### src/rtl/video_timing.sv
// video_timing: raster counters, syncs, blanking, strobes and line interrupt with frame-deferred mode switch
module video_timing #(
  parameter int VACT = 480,
  parameter int VFP  = 10,
  parameter int VSW  = 2,
  parameter int VBP  = 33
) (
  input  logic       clk,
  input  logic       reset,
  input  logic       video_mode,
  input  logic [9:0] irqline,
  output logic       mode,
  output logic [9:0] hpos,
  output logic [9:0] vpos,
  output logic       hsync,
  output logic       vsync,
  output logic       blank,
  output logic       newline,
  output logic       newframe,
  output logic       irq
);
  localparam int VTOTAL = VACT + VFP + VSW + VBP;
  logic [9:0] hn, vn, hlast, hact, hs0, hs1;
  logic       mn, eol, eof;
  // Decodes use the next counter state so registered outputs line up with hpos/vpos
  always_comb begin
    hlast = mode ? 10'd799 : 10'd909;
    eol   = hpos == hlast;
    eof   = eol && vpos == 10'(VTOTAL - 1);
    hn    = eol ? 10'd0 : hpos + 10'd1;
    vn    = eof ? 10'd0 : eol ? vpos + 10'd1 : vpos;
    mn    = eof ? video_mode : mode;
    hact  = mn ? 10'd640 : 10'd704;
    hs0   = mn ? 10'd656 : 10'd736;
    hs1   = mn ? 10'd751 : 10'd843;
  end
  always_ff @(posedge clk) begin
    if (reset) begin
      hpos     <= '0;
      vpos     <= '0;
      mode     <= 1'b0;
      hsync    <= 1'b1;
      vsync    <= 1'b1;
      blank    <= 1'b0;
      newline  <= 1'b0;
      newframe <= 1'b0;
      irq      <= 1'b0;
    end else begin
      hpos     <= hn;
      vpos     <= vn;
      mode     <= mn;
      hsync    <= !(hn >= hs0 && hn <= hs1);
      vsync    <= !(vn >= 10'(VACT + VFP) && vn <= 10'(VACT + VFP + VSW - 1));
      blank    <= hn >= hact || vn >= 10'(VACT);
      newline  <= hn == 10'd0;
      newframe <= hn == 10'd0 && vn == 10'd0;
      irq      <= hn == hact && vn == irqline;
    end
  end
endmodule

### config.mk
export PLATFORM = asap7
export DESIGN_NAME = video_timing
export DESIGN_NICKNAME = d
export VERILOG_FILES = /design/src/rtl/video_timing.sv
export SDC_FILE = /design/constraint.sdc
export NUM_CORES = 1
export LEC_CHECK = 0
export BUFFER_PORTS_ARGS = -buffer_cell BUFx4_ASAP7_75t_R
export CORE_UTILIZATION = 55
export CORNER = TC
export CTS_CLUSTER_DIAMETER = 8
export DETAILED_ROUTE_END_ITERATION = 7
export PLACE_DENSITY = 0.81
export SLEW_MARGIN = 40
export SYNTH_ARGS = -nofsm -noshare
export SYNTH_HDL_FRONTEND = slang
export SYNTH_SLANG_ARGS = --single-unit
### constraint.sdc
# times in ps, capacitances in fF
create_clock -name clk -period 540 [get_ports clk]
set_input_delay 27 -clock clk [delete_from_list [all_inputs] [get_ports clk]]
set_output_delay 27 -clock clk [all_outputs]
set_load 2 [all_outputs]
==> summary.md, run 1 <==
| Metric | Value |
|---|---|
| Clk sink count | `27` |
| Syn_nets | `226` |
| Clk pin slew, worst setup/hold paths | `about 46 ps` |
| H-tree Lvls | `1` |
| Initial core utilization | `between 50 and 60%` |
| Fmax | `about 2.3 GHz` |
| Post-synthesis sequential area ratio | `between 20% and 30%` |
| Largest net degree at the start of global routing | `25` |
| Crit. Startpoint | `hpos[3]` |
| TritonCTS Buffers | `3` |
| Most frequent cells in the layout | `BUFx4 (39), INVx1 (32), DFFHQNx1 (27)` |
| Area Growth Syn to Fin | `18.84%` |
| Final Cell Area | `31.27 um2` |
| Top_reg_cell synth | `DFFHQNx1` |
| Commonest non-fill, non-tap cell in the layout | `BUFx4` |
| Final setup TNS | `0 ps` |
| Hold_sp | `reset` |
| Drt drc | `0` |
| Horiz. Die Dim | `~8.9 um` |
| Total global-route track usage | `8.121%` |
| # diodes | `0` |
| Slew @ Worst Pin | `approximately 110 ps` |
| Slew Limit Fails | `0` |
| Tcrit/Tclk final | `between 80 and 90%` |
| Peak fanout along the critical path | `24` |
| Fin crit period | `approximately 440 ps` |
| Relative slew slack | `between 60 and 70%` |
| WP buf/inv | `0` |
| Critical Path End Type | `register` |
| CTS tree | `built` |
| Clock root cell | `BUFx2` |
| Fin Clk Skew | `approximately 5.0 ps` |
| Gates resized, CTS repair | `0` |
| Filler cell count | `about 270` |
| Die height | `8.917 um` |
| # nets final | `261` |
| Final wirelength | `between 500 and 600 um` |
| Syn avg cell area | `about 0.12 um2` |
| Core Area | `46.29 um2` |
| Share of cells above drive strength 1 | `about two fifths` |
| Hold crit path type | `in -> reg` |
| Power density over the cells | `3049 mW/mm2` |
| HPWL after DPL | `~400 um` |
| DR pass1 iterations | `2` |
| CP top delay family | `simple AND/OR/NAND/NOR gates` |
| Critical Path Most Common Cell | `OR4x1` |
| Cells after Synth | `213` |
| Via count | `slightly below 2,000` |
| Crit path DAT | `slightly below 500 ps` |
| Clk buf depth | `2` |
| I/O pins | `40` |
| Number of max-cap violations | `0` |
| Drt via density | `about 6.7` |
| Max VDD drop | `0.8761 mV` |
| Cell leakage power | `between 30 and 40 nW` |
| Synth cell types | `33` |
| DP Area | `about 31 um2` |
| Multi-input gate area | `around 16 um2` |
| DR iter-0 viols | `around 50` |
| Worst skew pair latency | `51 ps` |
| CP required | `approximately 580 ps` |
| Final Hold Fails | `0` |
| Hold-fix buffers, CTS | `0` |
| Vias in the first global route | `between 1,500 and 2,000` |
| Die Footprint | `about 80 um2` |
| # port buffers | `39` |
| Register area | `just under 8 um2` |
| Share of flip-flops with an asynchronous set or reset | `0%` |
| Wire length per cell | `roughly 1.7 um` |
| Setup CP Type | `reg -> reg` |
| Num rows | `25` |
| Antenna viol nets, final | `0` |
| Remaining Overflow, GRT | `0` |
| Unrepaired setup endpoints after global routing | `false` |
| Final RePlAce weighted congestion | `slightly below 0.5` |
| Max stage delay on crit path | `~77 ps` |
| #FFs+latches synth | `27` |
| FF-to-FF Start | `hpos[3]` |
| Setup Buffers After CTS | `0` |
| Hold Worst Slack | `about 1.3 ps` |
| Startpoint Class | `register` |
| Final count of negative-setup-slack endpoints | `0` |
| Status | `complete, no violations` |
| Final total power | `roughly 0.095 mW` |
| Netlist Area Pre-Place | `approximately 26 um2` |
| First-pass GRT wire length | `821 um` |
| Critical path's slowest cell | `DFFHQNx1` |
| Sequence of cells on the critical path | `OR4x1 > OR4x1 > AO21x2 > OR4x1 > XNOR2x1 > XOR2x2 > AND5x1 > OA211x2` |
| Yosys warns | `1` |
Yosys cell counts (5+ instances only):
cell type	count	area (um2)
INVx1	32	1.400
DFFHQNx1	27	7.873
NOR2x1	16	1.400
OR3x1	16	1.400
AND3x1	14	1.225
XNOR2x2	14	2.245
NAND2x1	8	0.6998
OA21x2	8	0.8165
OR2x2	8	0.6998
OR4x1	7	0.7144
XOR2x2	6	0.9623
AO21x1	5	0.4374
BUFx2	5	0.3645
OAI21x1	5	0.5832
OR5x1	5	0.5832
through the flow:
stage | instances | util [%] | worst slack, ps
floorplan | 213 | - | 152.7
global placement | 293 | 66.93 | 111.4
detailed placement | 293 | 66.93 | 106.9
CTS | 297 | 67.56 | 102.8
global route | 297 | 67.56 | 88.96
finish | 297 | 67.56 | 100.5
registers in the layout, summed over array words and instances, names as in the netlist:
signal    flops
hpos         10
vpos         10
blank         1
hsync         1
irq           1
mode          1
newframe      1
newline       1
vsync         1
worst register-to-register path, stage delays in order (launching register included):
cell and delay, ps:
DFFHQNx1 77, OR4x1 44, OR4x1 52, AO21x2 63
OR4x1 61, XNOR2x1 29, XOR2x2 37, AND5x1 40
OA211x2 27
final cells by class:
class	instances	share of cell area (%)
Multi-Input combinational cell	143	51.65
Sequential cell	27	25.17
Timing Repair Buffer	39	12.73
Inverter	34	4.848
Tap cell	50	4.662
Clock buffer	4	0.9324
cells by family after synthesis:
logic type | after synthesis | synth area share (%)
buf+inv | 43 | 8.698
compound gates | 32 | 14.18
flops | 27 | 29.92
simple gates | 89 | 33.68
xor+xnor | 22 | 13.52
metal layers:
| layer | GRT usage (%) | vias to the layer above | wire, um |
|---|---|---|---|
| M7 | 0 | - | 0 |
| M2 | 20.18 | 1044 | 210 |
| M3 | 15.34 | 118 | 226 |
| M1 | - | 791 | - |
| M5 | 1.978 | 0 | 11 |
| M6 | 0 | 0 | 0 |
| M4 | 1.836 | 25 | 59 |
power breakdown:
group	switching [mW]	internal, mW
clock	0.0174	0.00760
sequential	0.00105	0.0592
combinational	0.00396	0.00605
total	0.0224	0.0729
final timing paths:
kind | slack (ps) | end | depth (start not counted)
worst min register to register | 75 | hpos[9] | 2
worst max register to register | 101 | irq | 8
worst min-delay path | 1 | blank | 2
worst max-delay path | 101 | irq | 8
Note: power is estimated with default switching activity, not from simulation.
==> run 2, diff against run 1 <==
==> constraint.sdc (replaced) <==
# times in ps, capacitances in fF
create_clock -name clk -period 450 [get_ports clk]
set_input_delay 22.5 -clock clk [delete_from_list [all_inputs] [get_ports clk]]
set_output_delay 22.5 -clock clk [all_outputs]
set_load 2 [all_outputs]
==> summary.md, run 2 (synthesized netlist as in run 1, its figures left out) <==
| Metric | Value |
|---|---|
| CP required | `492 ps (was 581 ps)` |
| # diodes | `0 (unchanged)` |
| Logic gate share of total power | `9.1% (was 10.5%)` |
| Gates resized, CTS repair | `0 (unchanged)` |
| Final wirelength | `518 um (was 508 um)` |
| P_int | `0.1074 mW (was 0.07289 mW)` |
| Filler cell count | `270 (was 268)` |
| Relative slew slack | `67.04% (was 66.98%)` |
| DR pass1 iterations | `2 (unchanged)` |
| Setup CP Type | `reg -> reg (unchanged)` |
| Switching power | `0.02930 mW (was 0.02245 mW)` |
| Clk pin slew, worst setup/hold paths | `49 ps (was 46 ps)` |
| Antenna viol nets, final | `0 (unchanged)` |
| Final setup TNS | `0 ps (unchanged)` |
| Status | `complete, no violations (unchanged)` |
| Total global-route track usage | `8.405% (was 8.121%)` |
| Most frequent cells in the layout | `BUFx4 (39), INVx1 (32), DFFHQNx1 (27) (unchanged)` |
| I/O pins | `40 (unchanged)` |
| Reg power frac | `52.9% (was 63.2%)` |
| Area Growth Syn to Fin | `21.83% (was 18.84%)` |
| Largest net degree at the start of global routing | `19 (was 25)` |
| Remaining Overflow, GRT | `0 (unchanged)` |
| Drt drc | `0 (unchanged)` |
| DP Area | `31.33 um2 (was 30.98 um2)` |
| Vias in the first global route | `1,791 (was 1,779)` |
| CTS tree | `built (unchanged)` |
| Num rows | `25 (unchanged)` |
| Crit path DAT | `461 ps (was 480 ps)` |
| Register area | `7.873 um2 (unchanged)` |
| Critical Path End Type | `register (unchanged)` |
| Slew Limit Fails | `0 (unchanged)` |
| Peak fanout along the critical path | `18 (was 24)` |
| Fin crit period | `418.2 ps (was 439.5 ps)` |
| H-tree Lvls | `1 (unchanged)` |
| Fin Clk Skew | `5.014 ps (was 4.985 ps)` |
| Number of max-cap violations | `0 (unchanged)` |
| Slack of the worst reg-to-reg path | `32 ps (was 101 ps)` |
| Wire length per cell | `1.715 um (was 1.710 um)` |
| Power density over the cells | `4265 mW/mm2 (was 3049 mW/mm2)` |
| Via count | `1,991 (was 1,978)` |
| Die height | `8.917 um (unchanged)` |
| DRT M2 WL | `215 um (was 210 um)` |
| Core Util, Final | `69.26% (was 67.56%)` |
| M3 wire length | `216 um (was 226 um)` |
| Core Area | `46.29 um2 (unchanged)` |
| # nets final | `266 (was 261)` |
| Clock root cell | `BUFx2 (unchanged)` |
| Max VDD drop | `1.808 mV (was 0.8761 mV)` |
| Share of cells above drive strength 1 | `39.29% (was 38.06%)` |
| Worst skew pair latency | `53 ps (was 51 ps)` |
| Final count of negative-setup-slack endpoints | `0 (unchanged)` |
| HPWL after DPL | `418.8 um (was 410.7 um)` |
| Final Cell Area | `32.06 um2 (was 31.27 um2)` |
| Clock power share | `38.0% (was 26.3%)` |
| Clk sink count | `27 (unchanged)` |
| TritonCTS Buffers | `3 (unchanged)` |
| DR WL M4 | `65 um (was 59 um)` |
| Initial core utilization | `56.85% (unchanged)` |
| Sw Share | `21.43% (was 23.54%)` |
| FF-to-FF Start | `hpos[9] (was hpos[3])` |
| Unrepaired setup endpoints after global routing | `false (unchanged)` |
| Cell leakage power | `32.85 nW (was 31.30 nW)` |
| Die Footprint | `79.51 um2 (unchanged)` |
| First-pass GRT wire length | `837 um (was 821 um)` |
| Horiz. Die Dim | `8.917 um (unchanged)` |
| Multi-input gate area | `16.15 um2 (unchanged)` |
| Crit. Startpoint | `hpos[9] (was hpos[3])` |
| Hold crit path type | `in -> reg (unchanged)` |
| Commonest non-fill, non-tap cell in the layout | `BUFx4 (unchanged)` |
| Final Hold Fails | `0 (unchanged)` |
| Slew @ Worst Pin | `105.5 ps (was 105.7 ps)` |
| Largest regs | `hpos x10, vpos x10 (unchanged)` |
| # port buffers | `39 (unchanged)` |
| Clk buf depth | `2 (unchanged)` |
| Drt via density | `6.593 (was 6.660)` |
| DR iter-0 viols | `51 (unchanged)` |
| Startpoint Class | `register (unchanged)` |
| Tcrit/Tclk final | `92.93% (was 81.38%)` |
| Final RePlAce weighted congestion | `0.4993 (was 0.4952)` |
| Fmax | `2.391 GHz (was 2.275 GHz)` |
| Hold_sp | `reset (unchanged)` |
-- run 2: cell type report --
cell class / instances / area share [%]
Multi-Input combinational cell: 143 / 50.39
Sequential cell: 27 / 24.56
Timing Repair Buffer: 44 / 13.73
Inverter: 34 / 4.729
Tap cell: 50 / 4.548
Clock buffer: 4 / 2.046
-- run 2: worst paths after layout --
check | end | cells past startpoint
setup / recovery | irq | 9
hold / removal | blank | 3
setup reg to reg | irq | 9
hold reg to reg | hpos[9] | 2
-- run 2: power groups by stage --
stage | registers (mW) | clock network (mW) | logic, mW
5_1_grt | 0.0724 | 0.0539 | 0.0129
6_report | 0.0723 | 0.0520 | 0.0124
3_3_place_gp | 0.0756 | 0 | 0.0123
2_1_floorplan | 0.0754 | 0 | 0.00735
3_5_place_dp | 0.0756 | 0 | 0.0122
4_1_cts | 0.0723 | 0.0522 | 0.0125
-- run 2: critical path, cell delays in order (launching register included) --
cell,delay (ps)
DFFHQNx1,76
OR4x1,41
OR4x1,53
AO21x2,40
BUFx3,39
OAI21x1,20
AND5x2,41
AND5x2,32
AND5x1,36
OA211x2,28
-- run 2: repair_timing --
action,in CTS,in global routing
setup endpoints to repair,0,0
hold endpoints to repair,11,0
setup buffers,0,0
hold buffers,1,0
-- run 2: metrics by stage --
stage                     hold slack, ps  cells  setup slack, ps  total power, mW
after global placement             61.44    297            44.58          0.08784
after CTS                          10.82    302            34.10           0.1370
after detailed placement           61.30    297            39.94          0.08785
after floorplan                    19.91    213            62.66          0.08278
after global routing               9.160    302            23.41           0.1393
final                              10.36    302            31.81           0.1367
-- run 2: per-layer routing --
layer  vias up  track usage, %  share of wire [%]
M3         142           14.25                 42
M2        1023           21.55                 42
M1         800               -                  -
M7           -               0                  0
M4          26           2.466                 13
M5           0           2.857                4.2
M6           0               0                  0
==> run 3, diff against run 2 <==
--- a/config.mk
+++ b/config.mk
@@ -10,7 +10,7 @@
 export CORNER = TC
 export CTS_CLUSTER_DIAMETER = 8
 export DETAILED_ROUTE_END_ITERATION = 7
-export PLACE_DENSITY = 0.81
+export PLACE_DENSITY = 0.8
 export SLEW_MARGIN = 40
 export SYNTH_ARGS = -nofsm -noshare
 export SYNTH_HDL_FRONTEND = slang
==> constraint.sdc (replaced) <==
# times in ps, capacitances in fF
create_clock -name clk -period 450 [get_ports clk]
set_input_delay 22.5 -clock clk [delete_from_list [all_inputs] [get_ports clk]]
set_output_delay 22.5 -clock clk [all_outputs]
set_load 10 [all_outputs]
==> summary.md, run 3 (synthesized netlist as in run 1, its figures left out) <==
| Metric | Value |
|---|---|
| Crit path DAT | `458 ps (was 461 ps)` |
| Num rows | `25 (unchanged)` |
| Wire length per cell | `1.742 um (was 1.715 um)` |
| Multi-input gate area | `16.15 um2 (unchanged)` |
| # nets final | `266 (unchanged)` |
| Worst R2R End | `irq (unchanged)` |
| Final wirelength | `526 um (was 518 um)` |
| Setup CP Type | `reg -> reg (unchanged)` |
| Remaining Overflow, GRT | `0 (unchanged)` |
| Setup Buffers After CTS | `0 (unchanged)` |
| Area Growth Syn to Fin | `20.44% (was 21.83%)` |
| Initial core utilization | `56.85% (unchanged)` |
| Worst skew pair latency | `52 ps (was 53 ps)` |
| R2r worst-path depth | `9 (unchanged)` |
| Cell leakage power | `32.20 nW (was 32.85 nW)` |
| Vias in the first global route | `1,845 (was 1,791)` |
| DR iter-0 viols | `29 (was 51)` |
| P_int | `0.08765 mW (was 0.1074 mW)` |
| TritonCTS Buffers | `3 (unchanged)` |
| HPWL after DPL | `428.7 um (was 418.8 um)` |
| Status | `complete, no violations (unchanged)` |
| # port buffers | `39 (unchanged)` |
| Core Area | `46.29 um2 (unchanged)` |
| Hold crit path type | `in -> reg (unchanged)` |
| Total global-route track usage | `8.307% (was 8.405%)` |
| Clock root cell | `BUFx2 (unchanged)` |
| Horiz. Die Dim | `8.917 um (unchanged)` |
| CTS tree | `built (unchanged)` |
| Largest net degree at the start of global routing | `20 (was 19)` |
| Fin crit period | `418.8 ps (was 418.2 ps)` |
| H-tree Lvls | `1 (unchanged)` |
| Clk pin slew, worst setup/hold paths | `46 ps (was 49 ps)` |
| # diodes | `0 (unchanged)` |
| Reg power frac | `62.3% (was 52.9%)` |
| Drt drc | `0 (unchanged)` |
| Via count | `2,040 (was 1,991)` |
| Power density over the cells | `3663 mW/mm2 (was 4265 mW/mm2)` |
| Most frequent cells in the layout | `BUFx4 (39), INVx1 (32), DFFHQNx1 (27) (unchanged)` |
| Largest regs | `hpos x10, vpos x10 (unchanged)` |
| Clk buf depth | `2 (unchanged)` |
| DR pass1 iterations | `4 (was 2)` |
| Final count of negative-setup-slack endpoints | `0 (unchanged)` |
| Slew @ Worst Pin | `105.0 ps (was 105.5 ps)` |
| Share of cells above drive strength 1 | `39.29% (unchanged)` |
| Switching power | `0.02843 mW (was 0.02930 mW)` |
| Slack of the worst reg-to-reg path | `31 ps (was 32 ps)` |
| Final total power | `0.1161 mW (was 0.1367 mW)` |
| Startpoint Class | `register (unchanged)` |
| Filler cell count | `254 (was 270)` |
| FF-to-FF Start | `hpos[9] (unchanged)` |
| Die Footprint | `79.51 um2 (unchanged)` |
| First-pass GRT wire length | `837 um (unchanged)` |
| Worst Hold End | `vpos[5] (was blank)` |
| Antenna viol nets, final | `0 (unchanged)` |
| Relative slew slack | `67.18% (was 67.04%)` |
| Clock power share | `25.2% (was 38.0%)` |
| Clk sink count | `27 (unchanged)` |
| Drt via density | `6.755 (was 6.593)` |
| Sw Share | `24.48% (was 21.43%)` |
| I/O pins | `40 (unchanged)` |
| Die height | `8.917 um (unchanged)` |
| Critical Path End Type | `register (unchanged)` |
| Max VDD drop | `1.137 mV (was 1.808 mV)` |
| Logic gate share of total power | `12.5% (was 9.1%)` |
| Commonest non-fill, non-tap cell in the layout | `BUFx4 (unchanged)` |
| Fmax | `2.388 GHz (was 2.391 GHz)` |
| Final Hold Fails | `0 (unchanged)` |
| Peak fanout along the critical path | `19 (was 18)` |
| Hold_sp | `reset (unchanged)` |
| CP required | `489 ps (was 492 ps)` |
| Unrepaired setup endpoints after global routing | `false (unchanged)` |
| Fin Clk Skew | `7.310 ps (was 5.014 ps)` |
| Core Util, Final | `68.47% (was 69.26%)` |
| Number of max-cap violations | `0 (unchanged)` |
| Final setup TNS | `0 ps (unchanged)` |
| Register area | `7.873 um2 (unchanged)` |
| Slew Limit Fails | `0 (unchanged)` |
| Final RePlAce weighted congestion | `0.5151 (was 0.4993)` |
| Tcrit/Tclk final | `93.07% (was 92.93%)` |
| Hold depth | `3 (unchanged)` |
-- run 3: final cells by class --
type,count,area share (%)
Timing Repair Buffer,44,13.89
Clock buffer,4,0.9200
Tap cell,50,4.600
Sequential cell,27,24.84
Inverter,34,4.784
Multi-Input combinational cell,143,50.97
-- run 3: timing repair --
| action | CTS | global route |
|---|---|---|
| gates resized for setup | 0 | 0 |
| hold endpoints to repair | 4 | 0 |
| hold buffers | 1 | 0 |
-- run 3: worst max-delay path by stage --
stage	start	end	slack, ps
after detailed placement	hpos[9]	irq	38
after floorplan	hpos[1]	irq	33
after global placement	hpos[9]	irq	45
final	hpos[9]	irq	31
after global routing	hpos[9]	irq	22
after CTS	hpos[9]	irq	33
-- run 3: per-layer routing --
layer | wire length, um | GRT usage, % | vias up
M3 | 240 | 15.71 | 147
M4 | 55 | 2.204 | 23
M7 | 0 | 0 | -
M5 | 14 | 1.978 | 0
M1 | - | - | 801
M6 | 0 | 0 | 0
M2 | 215 | 20.38 | 1069
-- run 3: metrics by stage --
| step | hold slack, ps | instance area, um2 | setup WS (ps) | cells |
|---|---|---|---|---|
| 2_1_floorplan | 19.91 | 26.32 | 33.22 | 213 |
| 3_3_place_gp | 61.30 | 31.33 | 45.46 | 297 |
| 3_5_place_dp | 61.05 | 31.33 | 38.46 | 297 |
| 4_1_cts | 13.38 | 31.70 | 32.89 | 302 |
| 5_1_grt | 13.74 | 31.70 | 22.24 | 302 |
| 6_report | 14.17 | 31.70 | 31.19 | 302 |
-- run 3: critical path, cell delays in order, from the launching register on --
cell      delay, ps
DFFHQNx1         76
OR4x1            41
OR4x1            53
AO21x2           40
BUFx3            39
OAI21x1          20
AND5x2           41
AND5x2           32
AND5x1           36
OA211x2          28
-- run 3: power groups by stage --
stage	registers [mW]	logic, mW	clock network (mW)
2_1_floorplan	0.0754	0.00938	0
3_3_place_gp	0.0756	0.0144	0
3_5_place_dp	0.0756	0.0143	0
4_1_cts	0.0723	0.0145	0.0297
5_1_grt	0.0724	0.0150	0.0314
6_report	0.0723	0.0145	0.0293
